==> config.mk <==
export PLATFORM = asap7
export DESIGN_NAME = spi_xfer_arbiter
export DESIGN_NICKNAME = d
export VERILOG_FILES = /design/src/rtl/spi_xfer_arbiter.sv
export SDC_FILE = /design/constraint.sdc
export NUM_CORES = 1
export LEC_CHECK = 0
export ABC_AREA = 1
export BUFFER_PORTS_ARGS = -buffer_cell BUFx2_ASAP7_75t_R
export CAP_MARGIN = 25
export CORE_ASPECT_RATIO = 0.6
export CORE_UTILIZATION = 40
export CORNER = TC
export DETAILED_ROUTE_END_ITERATION = 8
export SLEW_MARGIN = 10
export SYNTH_ARGS = -nofsm -noshare
export SYNTH_HDL_FRONTEND = slang
export SYNTH_SLANG_ARGS = --single-unit
==> constraint.sdc <==
# times in ps, capacitances in fF
create_clock -name clk -period 360 [get_ports clk]
set_input_delay 72 -clock clk [delete_from_list [all_inputs] [get_ports clk]]
set_output_delay 72 -clock clk [all_outputs]
set_load 10 [all_outputs]
==> src/rtl/spi_xfer_arbiter.sv <==
// spi_xfer_arbiter: round-robin arbiter that lets two requesters share one SPI
// master. It runs one transfer at a time: accept, start strobe, wait for completion,
// one-cycle response, then a fixed idle gap before the next acceptance.
// Optional feature: define SPI_ARB_TIMEOUT_EN to abort a transfer that stays busy
// for TIMEOUT_CYCLES cycles. The abort answers with rdata=0xFF and err=1.
module spi_xfer_arbiter #(
    parameter int unsigned TIMEOUT_CYCLES = 1023,
    parameter int unsigned HOLDOFF_CYCLES = 52
) (
    input  logic       clk,
    input  logic       reset,
    input  logic       req0_valid,
    output logic       req0_ready,
    input  logic [1:0] req0_op,
    input  logic [7:0] req0_wdata,
    output logic       rsp0_valid,
    output logic [7:0] rsp0_rdata,
    output logic       rsp0_err,
    input  logic       req1_valid,
    output logic       req1_ready,
    input  logic [1:0] req1_op,
    input  logic [7:0] req1_wdata,
    output logic       rsp1_valid,
    output logic [7:0] rsp1_rdata,
    output logic       rsp1_err,
    output logic       spi_tx_start,
    output logic       spi_rx_start,
    output logic [7:0] spi_tx_data,
    input  logic [7:0] spi_rx_data,
    input  logic       spi_rx_valid,
    input  logic       spi_tx_done
);

    // A single counter serves both the busy timeout and the hold-off gap.
    localparam int unsigned CNT_MAX = (TIMEOUT_CYCLES > HOLDOFF_CYCLES) ? TIMEOUT_CYCLES
                                                                         : HOLDOFF_CYCLES;
    localparam int unsigned CNT_W   = $clog2(CNT_MAX + 1);

    typedef enum logic [2:0] {
        S_IDLE,
        S_START,
        S_BUSY,
        S_RESP,
        S_HOLD
    } state_t;

    state_t             state_q, state_d;
    logic               ptr_q, ptr_d;       // 1: requester 1 wins a tie
    logic               owner_q, owner_d;   // requester being served
    logic [1:0]         op_q, op_d;
    logic [7:0]         wdata_q, wdata_d;
    logic [CNT_W-1:0]   cnt_q, cnt_d;
    logic [7:0]         rsp0_rdata_q, rsp0_rdata_d;
    logic [7:0]         rsp1_rdata_q, rsp1_rdata_d;
`ifdef SPI_ARB_TIMEOUT_EN
    logic               rsp0_err_q, rsp0_err_d;
    logic               rsp1_err_q, rsp1_err_d;
    logic               res_err;
`endif

    logic               grant;
    logic               res_load;
    logic [7:0]         res_rdata;
    logic [1:0]         sel_op;

    // With both requesters valid the pointer decides; otherwise the lone one wins.
    assign grant  = (req0_valid && req1_valid) ? ptr_q : req1_valid;
    assign sel_op = grant ? req1_op : req0_op;

    // Next-state, datapath capture and response loading.
    always_comb begin
        // NOTE: every variable gets a default first so no path can infer a latch.
        state_d      = state_q;
        ptr_d        = ptr_q;
        owner_d      = owner_q;
        op_d         = op_q;
        wdata_d      = wdata_q;
        cnt_d        = cnt_q;
        rsp0_rdata_d = rsp0_rdata_q;
        rsp1_rdata_d = rsp1_rdata_q;
        res_load     = 1'b0;
        res_rdata    = 8'h00;
`ifdef SPI_ARB_TIMEOUT_EN
        rsp0_err_d   = rsp0_err_q;
        rsp1_err_d   = rsp1_err_q;
        res_err      = 1'b0;
`endif

        unique case (state_q)
            S_IDLE: begin
                if (req0_valid || req1_valid) begin
                    owner_d = grant;
                    ptr_d   = ~grant;
                    op_d    = sel_op;
                    wdata_d = grant ? req1_wdata : req0_wdata;
                    cnt_d   = '0;
                    if (sel_op == 2'b00) begin
                        // A no-op answers immediately with zero data.
                        state_d  = S_RESP;
                        res_load = 1'b1;
                    end else begin
                        state_d = S_START;
                    end
                end
            end
            S_START: begin
                state_d = S_BUSY;
                cnt_d   = '0;
            end
            S_BUSY: begin
                if (spi_tx_done || spi_rx_valid) begin
                    state_d   = S_RESP;
                    res_load  = 1'b1;
                    res_rdata = op_q[1] ? spi_rx_data : 8'h00;
                end
`ifdef SPI_ARB_TIMEOUT_EN
                else if (cnt_q == CNT_W'(TIMEOUT_CYCLES - 1)) begin
                    state_d   = S_RESP;
                    res_load  = 1'b1;
                    res_rdata = 8'hFF;
                    res_err   = 1'b1;
                end else begin
                    cnt_d = cnt_q + CNT_W'(1);
                end
`endif
            end
            S_RESP: begin
                cnt_d   = '0;
                state_d = (op_q == 2'b00) ? S_IDLE : S_HOLD;
            end
            S_HOLD: begin
                if (cnt_q == CNT_W'(HOLDOFF_CYCLES - 1)) begin
                    state_d = S_IDLE;
                    cnt_d   = '0;
                end else begin
                    cnt_d = cnt_q + CNT_W'(1);
                end
            end
            default: state_d = S_IDLE;
        endcase

        // The owner's response registers change only on the edge into RESP, so
        // they stay stable between strobes.
        if (res_load) begin
            if (owner_d) begin
                rsp1_rdata_d = res_rdata;
`ifdef SPI_ARB_TIMEOUT_EN
                rsp1_err_d   = res_err;
`endif
            end else begin
                rsp0_rdata_d = res_rdata;
`ifdef SPI_ARB_TIMEOUT_EN
                rsp0_err_d   = res_err;
`endif
            end
        end
    end

    // State and datapath registers, cleared by the asynchronous reset.
    always_ff @(posedge clk or posedge reset) begin
        if (reset) begin
            state_q      <= S_IDLE;
            ptr_q        <= 1'b0;
            owner_q      <= 1'b0;
            op_q         <= 2'b00;
            wdata_q      <= 8'h00;
            cnt_q        <= '0;
            rsp0_rdata_q <= 8'h00;
            rsp1_rdata_q <= 8'h00;
`ifdef SPI_ARB_TIMEOUT_EN
            rsp0_err_q   <= 1'b0;
            rsp1_err_q   <= 1'b0;
`endif
        end else begin
            // NOTE: non-blocking assignments so every flop samples pre-edge values.
            state_q      <= state_d;
            ptr_q        <= ptr_d;
            owner_q      <= owner_d;
            op_q         <= op_d;
            wdata_q      <= wdata_d;
            cnt_q        <= cnt_d;
            rsp0_rdata_q <= rsp0_rdata_d;
            rsp1_rdata_q <= rsp1_rdata_d;
`ifdef SPI_ARB_TIMEOUT_EN
            rsp0_err_q   <= rsp0_err_d;
            rsp1_err_q   <= rsp1_err_d;
`endif
        end
    end

    // Ready is combinational in IDLE, but held low while reset is asserted.
    assign req0_ready = !reset && (state_q == S_IDLE) && req0_valid && !grant;
    assign req1_ready = !reset && (state_q == S_IDLE) && req1_valid &&  grant;

    assign spi_tx_start = (state_q == S_START) && op_q[0];
    assign spi_rx_start = (state_q == S_START) && op_q[1];
    assign spi_tx_data  = ((state_q == S_START) || (state_q == S_BUSY)) ? wdata_q : 8'h00;

    assign rsp0_valid = (state_q == S_RESP) && !owner_q;
    assign rsp1_valid = (state_q == S_RESP) &&  owner_q;
    assign rsp0_rdata = rsp0_rdata_q;
    assign rsp1_rdata = rsp1_rdata_q;
`ifdef SPI_ARB_TIMEOUT_EN
    assign rsp0_err   = rsp0_err_q;
    assign rsp1_err   = rsp1_err_q;
`else
    assign rsp0_err   = 1'b0;
    assign rsp1_err   = 1'b0;
`endif

endmodule

**Word level (Yosys, flattened, before mapping)**

Index checks and enable logic that the tools add are counted.

- $add $sub $neg: 1
- Equality and inequality tests: 8
- Mux-type cells: 22
- Bitwise logic cells: 2
- Reduce and logical (&&, ||, !) cells: 26

Operator list:

| kind | number |
|---|---|
| $mux W8 | 5 |
| $pmux W10 S3 | 1 |
| $mux W10 | 2 |
| $pmux W3 S5 | 1 |
| $mux W3 | 4 |
| $add A10 B1 Y10 const B | 1 |
| $eq A10 B6 Y1 const B | 1 |
| $logic_and A1 B1 Y1 | 10 |
| $reduce_and A2 Y1 | 4 |
| $eq A3 B2 Y1 const B | 2 |
| $mux W1 | 6 |
| $ne A2 B2 Y1 const B | 3 |
| $logic_not A2 Y1 | 2 |
| $mux W2 | 2 |
| $eq A3 B1 Y1 const B | 1 |
| $eq A3 B3 Y1 const B | 1 |
| $logic_not A1 Y1 | 3 |
| $logic_not A3 Y1 | 1 |
| $logic_or A1 B1 Y1 | 3 |
| $reduce_and A3 Y1 | 1 |
| $reduce_bool A3 Y1 | 1 |
| $not A1 Y1 | 2 |
| $pmux W1 S2 | 1 |
| $reduce_or A2 Y1 | 1 |

- Bits in registers: 41
- Input port bits: 34
- Logic and storage cells: 67

**Logic depth before layout (Yosys ltp)**

Gate-level depths: netlist of run 1.

- Depth in word-level cells: 8
- Mapped depth: 9
- Gate-level depth less buffers: 7

**Least setup slack after synthesis of run 1**

No wires, ideal clock.

- Path type: input -> output
- From: input port reset
- To: output port req0_ready
- Arrival: 294.7 ps
- Data required time: 288.0 ps
- Path slack: -6.7 ps
- Stages: 2
- Buffers on the path: 0
- Path through: INVx1 -> AND4x1

- Longest elaborated chain between the ends: 4

Ends and longest elaborated chain:

| element | line | source |
|---|---|---|
| from (decl) | 11 | `input logic reset,` |
| $logic_not A1 Y1 | 192 | `assign req0_ready = !reset && (state_q == S_IDLE) && req0_valid && !grant;` |
| $logic_and A1 B1 Y1 (3 in a row) | 192 |  |
| to (decl) | 13 | `output logic req0_ready,` |

Every way passes these cells.

**Worst setup path in the final report of run 1**

- From: register state_q[0]
- To: output port spi_tx_data[1]

- Longest elaborated chain between the ends: 3
- Elaborated cells on any way between the ends: 4

Ends and longest elaborated chain:

| element | line | source |
|---|---|---|
| from (decl) | 47 | `state_t state_q, state_d;` |
| from (signal assigned) | 176 | `state_q <= state_d;` |
| $eq A3 B1 Y1 or $eq A3 B2 Y1 (tied branches) | 197 | `assign spi_tx_data = ((state_q == S_START) \|\| (state_q == S_BUSY)) ? wdata_q : 8'h00;` |
| $logic_or A1 B1 Y1 (*) | 197 |  |
| $mux W8 (*) | 197 |  |
| to (decl) | 28 | `output logic [7:0] spi_tx_data,` |

Every way passes the cells marked *; elsewhere a longest branch is shown, timed or not.

==> results_dict.tcl, run 1 <==
set metrics [dict create \
    cts_sinks 41 \
    die_h_um 9.62 \
    dpl_cell_area_sq_um 46.1 \
    area_growth_pct 24.6 \
    wire_per_inst_um 1.73 \
    crit_buf_inv 4 \
    vias 2880 \
    grt_overflow 0 \
    htree_levels 2 \
    initial_utilization 0.420 \
    path_cells "BUFx3, AND3x2, INVx2, NAND2x2, INVx4, NOR2x1, BUFx6f" \
    report.final.slew_viol_count 0 \
    status "finished, final reports clean" \
    critPathKind "reg -> out" \
    die_x_um 14.7 \
    num_io_pins 66 \
    ys_types 27 \
    worstPathMaxFanout 8 \
    die-area_sq_um 141 \
    hp-class "in -> reg" \
    clock_skew_ps 3.72 \
    numCtsBuffers 5 \
    finalCriticalPeriod_ps 351 \
    grt_usage 0.0727 \
    n_antenna_cell 0 \
    worst_pin_slew_ps 140 \
    startpoint_type "register" \
    clock_latency_ps 57 \
    io_buffers 63 \
    fin_nets 438 \
    fillerInstances 512 \
    synthTopCellsByArea "DFFASRHQNx1, OAI21x1, NOR2x1, NAND2x1, INVx1" \
    dp_cells 446 \
    maxCapViolCount 0 \
    critPathCaptureType "output port" \
    cts_root_buf "BUFx4" \
    place_ws_ps 41.2 \
    finalCritPeriodShare 0.974 \
    final_cells 459 \
    cpPeakStageDelay_ps 67 \
    syn_inst 292 \
    syn_area_sq_um 38.7 \
    grt_pass1_vias 2717 \
    cts_tree "built" \
    synth-seq-area-share 0.402 \
    clk_pin_slew_worst_paths_ps 24 \
    initialDrtViolationCount 61 \
    final_cell_mix "BUFx2, DFFASRHQNx1, TIEHIx1, INVx1, NOR2x1" \
    p_leak_nw 34.2 \
    cellPowerDensity_nw_per_um2 18000 \
    yosysWarningCount 1 \
    synth_top_area_frac 0.402 \
    synth_top_cell_by_area "DFFASRHQNx1" \
    synth.avg_cell_area_sq_um 0.133 \
    grt_max_degree 42 \
    slew-limit-headroom 0.562 \
    gp_congestion 0.547 \
    ir_drop_uv 3570 \
    avgViaCountPerCell 6.27 \
    fin_area_sq_um 48.2 \
    drive_gt1_frac 0.291 \
    drc_errors 0 \
    coreArea_sq_um 92.1 \
    hpwl_um 610 \
    whs_ps 32.4 \
    num_rows 27 \
    setup_viol_count_final 0 \
    cp_top_family "buffers and inverters" \
    final_common_cell "BUFx2" \
    crit_slowest_cell "DFFASRHQNx1" \
    hold_violations 0 \
    clock_path_buffers 2 \
    max_freq_ghz 2.85 \
    synth.ff_latch_count 41 \
    grt_pass1_wl_mm 1.29 \
    firstDrtPassIters 2 \
    routed_wl_um 796 \
    fin_ws_ps 9.24 \
    cp.required_ps 288 \
    worstPathArrival_ps 279 \
    postRouteAntennaNets 0 \
]
==> stage by stage <==
stage / util / power (mW) / TNS [ps]
6_report: 0.524 / 0.867 / 0
5_1_grt: 0.524 / 0.899 / -0.0935
4_1_cts: 0.519 / 0.858 / 0
3_5_place_dp: 0.501 / 0.752 / 0
3_3_place_gp: 0.501 / 0.749 / 0
2_1_floorplan: - / 0.675 / 0
==> flip-flops by register name, summed over array words and instances (netlist names) <==
| name | flops |
|---|---|
| cnt_q | 10 |
| rsp1_rdata | 8 |
| ptr_q | 1 |
| op_q | 2 |
| wdata_q | 8 |
| rsp0_rdata | 8 |
| owner_q | 1 |
| state_q | 3 |
==> cell families (layout without fill, tap and decap cells) <==
group	after synthesis	count (layout)	synth area share
AOI/OAI and AO/OA	65	65	0.195
xor gates and xnor gates	1	1	0.00414
buffers and inverters	64	136	0.0976
DFF	41	41	0.402
other	2	43	0.00226
and+or+nand+nor	119	119	0.300
==> worst reg2reg max path: cells and delay by family (launching register included) <==
family / cells / stage delay [ps]
buffers and inverters: 3 / 68
AND/OR/NAND/NOR: 5 / 143
flip-flops: 1 / 69
==> routing by layer <==
metal / GRT usage / share of wire / wire length, um
M6: 0 / 0 / 0
M4: 0.0336 / 0.087 / 69
M2: 0.188 / 0.46 / 366
M3: 0.114 / 0.41 / 328
M5: 0.0238 / 0.040 / 32
M7: 0 / 0 / 0
==> layout make-up <==
type                       instances  area (sq um)  share of cell area
timing repair buffer              78          6.65               0.138
tap                               54          1.57              0.0326
tie                               43          1.88              0.0390
sequential                        41          15.5               0.322
multi-input combinational        185          19.4               0.403
inverter                          50          2.43              0.0505
clock buffer                       8         0.729              0.0151
==> path summary, 6_finish.rpt <==
check / slack [ps] / endpoint / from / cells past startpoint
worst max-delay path: 9 / spi_tx_data[1] / state_q[0]$_DFFE_PP0P_ / 7
worst min-delay path: 32 / wdata_q[7]$_DFFE_PP0P_ / req1_wdata[7] / 3
worst max register to register: 62 / rsp0_rdata[3]$_DFFE_PP0P_ / state_q[0]$_DFFE_PP0P_ / 8
worst min register to register: 60 / cnt_q[1]$_DFFE_PP0P_ / cnt_q[1]$_DFFE_PP0P_ / 1
max in group asynchronous: 262 / rsp1_rdata[1]$_DFFE_PP0P_ / reset / 3
min in group asynchronous: 56 / rsp0_rdata[5]$_DFFE_PP0P_ / reset / 3
==> synthesized netlist by cell type <==
| cell type | count |
|---|---|
| NAND3x1 | 3 |
| NOR3x1 | 2 |
| TIEHIx1 | 1 |
| TIELOx1 | 1 |
| NAND2x1 | 34 |
| BUFx6f | 6 |
| DFFASRHQNx1 | 41 |
| OA21x2 | 5 |
| AOI21x1 | 9 |
| INVx1 | 44 |
| AND3x1 | 9 |
| INVx3 | 1 |
| XOR2x2 | 1 |
| NOR2x1 | 36 |
| OAI21x1 | 34 |
| INVx2 | 4 |
| OR4x1 | 16 |
| NAND2x2 | 5 |
| AO21x1 | 8 |
| AND4x1 | 2 |
| NAND3x2 | 1 |
| INVx4 | 1 |
| AND2x2 | 6 |
| OR3x1 | 4 |
| NOR2x2 | 1 |
| BUFx2 | 8 |
| OAI22x1 | 9 |
==> where the power goes <==
group	internal (mW)	switching (mW)	leakage, nW
sequential	0.177	0.0310	6.42
clock	0.0333	0.0426	0.801
combinational	0.178	0.405	27.0
==> repair_timing <==
action / in CTS / in global routing
gates resized for setup: 25 / 11
endpoints found under the setup margin: 8 / 9
hold buffers: 0 / 0
setup buffers: 3 / 2
pin swaps: 2 / 3
No activity file was read; power rests on OpenSTA's default activity.
==> run 2, diff against run 1 <==
==> constraint.sdc (replaced) <==
# times in ps, capacitances in fF
create_clock -name clk -period 440 [get_ports clk]
set_input_delay 88 -clock clk [delete_from_list [all_inputs] [get_ports clk]]
set_output_delay 88 -clock clk [all_outputs]
set_load 10 [all_outputs]
==> results_dict.tcl, run 2 (synthesis gave the netlist of run 1 again) <==
set metrics [dict create \
    cp.required_ps 352 \
    final_cell_mix "BUFx2, INVx1, DFFASRHQNx1, TIEHIx1, NOR2x1" \
    gp_congestion 0.556 \
    dp_cells 439 \
    p_sw_mw 0.382 \
    grt_pass1_vias 2544 \
    firstDrtPassIters 4 \
    holdBufCountCts 0 \
    rsz0062_at_grt "no" \
    p_sw_frac 0.555 \
    clk_pin_slew_worst_paths_ps 26 \
    die_h_um 9.62 \
    cellPowerDensity_nw_per_um2 14700 \
    comb_power_share 0.623 \
    vias 2857 \
    drive_gt1_frac 0.259 \
    crit_slowest_cell "DFFASRHQNx1" \
    largest_reg_flops 10 \
    grt_overflow 0 \
    path_cells "NAND2x1, INVx1, NAND2x1, NAND2x1, INVx2, NOR2x1, BUFx2" \
    io_buffers 63 \
    postCtsSetupRepairBufs 0 \
    n_antenna_cell 0 \
    p_seq_frac 0.258 \
    clock_power_share 0.119 \
    cts_root_buf "BUFx4" \
    postRouteAntennaNets 0 \
    startpoint "state_q[2]$_DFFE_PP0P_" \
    worstPathArrival_ps 335 \
    clock_latency_ps 58 \
    setup_viol_count_final 0 \
    cts_tree "built" \
    clock_path_buffers 2 \
    initial_utilization 0.420 \
    initialDrtViolationCount 40 \
    whs_endpoint "wdata_q[4]$_DFFE_PP0P_" \
    drt-m2-wl_um 355 \
    reg2regPathDepth 7 \
    r2r-start "ptr_q$_DFFE_PP0P_" \
    postLayoutCoreUtil 0.509 \
    p_int_mw 0.306 \
    fin_ws_ps 17.3 \
    final_common_cell "BUFx2" \
    critical_path.most_common_cell "NAND2x1" \
    status "finished, final reports clean" \
    finalCritPeriodShare 0.961 \
    wire_per_inst_um 1.71 \
    ir_drop_uv 2860 \
    maxCapViolCount 0 \
    worst_pin_slew_ps 156 \
    hold_violations 0 \
    grt_usage 0.0693 \
    r2r_setup_slack_ps 120 \
    htree_levels 2 \
    routed_wl_um 769 \
    whs_ps 47.1 \
    p_leak_nw 31.5 \
    route.m3.wl_um 303 \
    slew-limit-headroom 0.511 \
    report.final.slew_viol_count 0 \
    die_x_um 14.7 \
    grt_max_degree 42 \
    cpPeakStageDelay_ps 87 \
    num_rows 27 \
    hpwl_um 589 \
    die-area_sq_um 141 \
    final_cells 451 \
    dr_wl_m4_um 73 \
    coreArea_sq_um 92.1 \
    tns_ps 0 \
    cts_resized 0 \
    num_io_pins 66 \
    worstHoldStart "req1_wdata[4]" \
    drc_errors 0 \
    area_growth_pct 21.3 \
    r2r-end "rsp0_rdata[5]$_DFFE_PP0P_" \
    top_register "cnt_q" \
    critPathKind "reg -> out" \
    avgViaCountPerCell 6.33 \
    whs_path_depth 3 \
    startpoint_type "register" \
    place_ws_ps 68.2 \
    max_freq_ghz 2.37 \
    grt_pass1_wl_mm 1.22 \
    fin_nets 430 \
    critPathCaptureType "output port" \
    numCtsBuffers 5 \
    clock_skew_ps 4.14 \
    finalCriticalPeriod_ps 423 \
    hp-class "in -> reg" \
    worstPathMaxFanout 8 \
    cts_sinks 41 \
]
## run 2: per-layer routing
| layer | global-route usage | vias up | share of wire |
|---|---|---|---|
| M7 | 0 | - | 0 |
| M6 | 0 | 0 | 0 |
| M5 | 0.0260 | 0 | 0.047 |
| M4 | 0.0347 | 45 | 0.095 |
| M3 | 0.104 | 157 | 0.39 |
| M2 | 0.180 | 1553 | 0.46 |
| M1 | - | 1102 | - |
## run 2: worst max-delay path, delay by kind of cell (launching register included)
family,cells,cell delay (ps)
simple gates,4,97
buf+inv,3,89
flops,1,87
## run 2: layout make-up
class	count	area, sq um
sequential	41	15.5
tie	43	1.88
fill	512	45.2
tap	54	1.57
clock buffer	8	1.06
multi-input combinational	185	19.3
timing repair buffer	70	5.26
inverter	50	2.32
## run 2: how the worst max path moves through the flow
stage                          end  slack (ps)
finish              spi_tx_data[3]          17
global route        spi_tx_data[2]           4
CTS                 spi_tx_data[6]           2
detailed placement      req1_ready          68
global placement        req1_ready          73
floorplan               req0_ready          41
## run 2: through the flow
step           total power, mW  area (sq um)
2_1_floorplan            0.552          40.5
3_3_place_gp             0.598          45.4
3_5_place_dp             0.604          45.5
4_1_cts                  0.685          46.6
5_1_grt                  0.713          46.9
6_report                 0.689          46.9
## run 2: power groups by stage
stage          clock network, mW  registers (mW)  logic, mW
6_report                  0.0819           0.178      0.429
5_1_grt                   0.0864           0.180      0.447
4_1_cts                   0.0836           0.181      0.420
3_5_place_dp                   0           0.184      0.420
3_3_place_gp                   0           0.184      0.413
2_1_floorplan                  0           0.171      0.381
==> run 3, diff against run 2 <==
--- a/config.mk
+++ b/config.mk
@@ -6,12 +6,16 @@
 export NUM_CORES = 1
 export LEC_CHECK = 0
 export ABC_AREA = 1
-export BUFFER_PORTS_ARGS = -buffer_cell BUFx2_ASAP7_75t_R
 export CAP_MARGIN = 25
+export CELL_PAD_IN_SITES_DETAIL_PLACEMENT = 1
+export CELL_PAD_IN_SITES_GLOBAL_PLACEMENT = 2
 export CORE_ASPECT_RATIO = 0.6
 export CORE_UTILIZATION = 40
 export CORNER = TC
+export CTS_BUF_LIST = BUFx4_ASAP7_75t_R BUFx8_ASAP7_75t_R
 export DETAILED_ROUTE_END_ITERATION = 8
+export DONT_BUFFER_PORTS = 1
+export PLACE_DENSITY_LB_ADDON = 0.1
 export SLEW_MARGIN = 10
 export SYNTH_ARGS = -nofsm -noshare
 export SYNTH_HDL_FRONTEND = slang
==> results_dict.tcl, run 3 (synthesis gave the netlist of run 1 again) <==
set metrics [dict create \
    grt_pass1_vias 2468 \
    setup_viol_count_final 0 \
    clock_latency_ps 56 \
    io_buffers 0 \
    initialDrtViolationCount 51 \
    hold_violations 0 \
    finalCritPeriodShare 0.955 \
    worstPathMaxFanout 8 \
    slew-limit-headroom 0.501 \
    holdBufCountCts 0 \
    drive_gt1_frac 0.136 \
    clk_pin_slew_worst_paths_ps 24 \
    critPathKind "reg -> out" \
    final_cell_mix "INVx1, DFFASRHQNx1, TIEHIx1, NAND2x1, OAI21x1" \
    grt_overflow 0 \
    coreArea_sq_um 92.1 \
    cp.required_ps 352 \
    drc_errors 0 \
    worstHoldStart "req1_wdata[7]" \
    critPathCaptureType "output port" \
    ir_drop_uv 2970 \
    startpoint_type "register" \
    status "finished, final reports clean" \
    r2r-start "ptr_q$_DFFE_PP0P_" \
    hpwl_um 630 \
    top_register "cnt_q" \
    postLayoutCoreUtil 0.459 \
    finalCriticalPeriod_ps 420 \
    clock_skew_ps 3.01 \
    vias 2660 \
    fin_area_sq_um 42.2 \
    clock_path_buffers 2 \
    cellPowerDensity_nw_per_um2 15200 \
    rsz0062_at_grt "no" \
    crit_slowest_cell "DFFASRHQNx1" \
    max_freq_ghz 2.38 \
    grt_pass1_wl_mm 1.29 \
    cpPeakStageDelay_ps 87 \
    regArea_sq_um 15.5 \
    critical_path.most_common_cell "NAND2x1" \
    routed_wl_um 819 \
    numCtsBuffers 5 \
    fin_nets 366 \
    grt_max_degree 42 \
    multi_input_area_sq_um 19.8 \
    worstPathArrival_ps 332 \
    path_cells "NAND2x1, INVx1, NAND2x1, NAND2x1, INVx3, NOR2x2" \
    postRouteAntennaNets 0 \
    grt_usage 0.0743 \
    num_rows 27 \
    report.final.slew_viol_count 0 \
    num_io_pins 66 \
    startpoint "state_q[2]$_DFFE_PP0P_" \
    die_x_um 14.7 \
    n_antenna_cell 0 \
    cts_sinks 41 \
    gp_congestion 0.539 \
    worst_pin_slew_ps 160 \
    whs_ps 31.7 \
    largest_reg_flops 10 \
    die-area_sq_um 141 \
    cts_tree "built" \
    cts_root_buf "BUFx4" \
    die_h_um 9.62 \
    final_common_cell "INVx1" \
    dpl_cell_area_sq_um 40.9 \
    fillerInstances 627 \
    maxCapViolCount 0 \
    initial_utilization 0.420 \
    p_leak_nw 25.6 \
    area_growth_pct 9.16 \
    wire_per_inst_um 2.13 \
    firstDrtPassIters 2 \
    hp-class "in -> reg" \
    htree_levels 2 \
    avgViaCountPerCell 6.91 \
]
==> run 3: cell types whose count changed in the layout (fill, tap and decap cells not counted) <==
cell and change:
BUFx3 -1, INVx3 +1, NOR2x1 -8, BUFx10 -1, BUFx8 -2, NOR2x2 +8, BUFx2 -63
==> run 3: worst max-delay path: cells and delay by family (launching register included) <==
| family | cells | cell delay (ps) |
|---|---|---|
| buffers and inverters | 2 | 56 |
| flip-flops | 1 | 87 |
| AND/OR/NAND/NOR | 4 | 124 |
==> run 3: worst paths after layout <==
kind | to | slack [ps] | cells after the start
worst min-delay path | wdata_q[7]$_DFFE_PP0P_ | 32 | 2
worst min register to register | cnt_q[1]$_DFFE_PP0P_ | 59 | 1
worst max-delay path | spi_tx_data[6] | 20 | 6
worst max register to register | rsp0_rdata[5]$_DFFE_PP0P_ | 116 | 7
min in group asynchronous | wdata_q[2]$_DFFE_PP0P_ | 57 | 2
max in group asynchronous | cnt_q[2]$_DFFE_PP0P_ | 343 | 2
==> run 3: layout make-up <==
cell class              count  share of cell area
multi-input cells         185               0.468
flip-flops and latches     41               0.368
inverters                  50              0.0552
tie cells                  43              0.0445
well taps                  54              0.0373
repair buffers              6              0.0138
clock buffers               5              0.0121
clock inverters             1             0.00138
==> run 3: power by group <==
group / total (mW) / internal [mW] / leakage, nW / switching [mW]
combinational: 0.403 / 0.0912 / 18.5 / 0.312
clock: 0.0565 / 0.0213 / 0.648 / 0.0352
sequential: 0.182 / 0.145 / 6.42 / 0.0377
total: 0.642 / 0.257 / 25.6 / 0.385
==> run 3: metrics by stage <==
step | setup TNS, ps | instances | total power, mW | worst slack [ps]
finish | 0 | 385 | 0.642 | 19.8
global route | 0 | 385 | 0.667 | 4.02
CTS | -14.3 | 382 | 0.624 | -2.65
detailed placement | 0 | 376 | 0.569 | 62.6
global placement | 0 | 375 | 0.563 | 70.3
floorplan | 0 | 333 | 0.552 | 41.3
==> run 3: repair_timing <==
item,4_1_cts,5_1_grt
setup buffers,0,3
gates resized for setup,0,9
endpoints found under the hold margin,0,0
endpoints found under the setup margin,8,8
pin swaps,0,0
==> run 3: metal layers <==
layer	part of all wire	routed length (um)	track usage
M7	0	0	0
M4	0.12	102	0.0426
M2	0.45	371	0.190
M6	0	0	0
M3	0.39	316	0.115
M5	0.035	29	0.0195
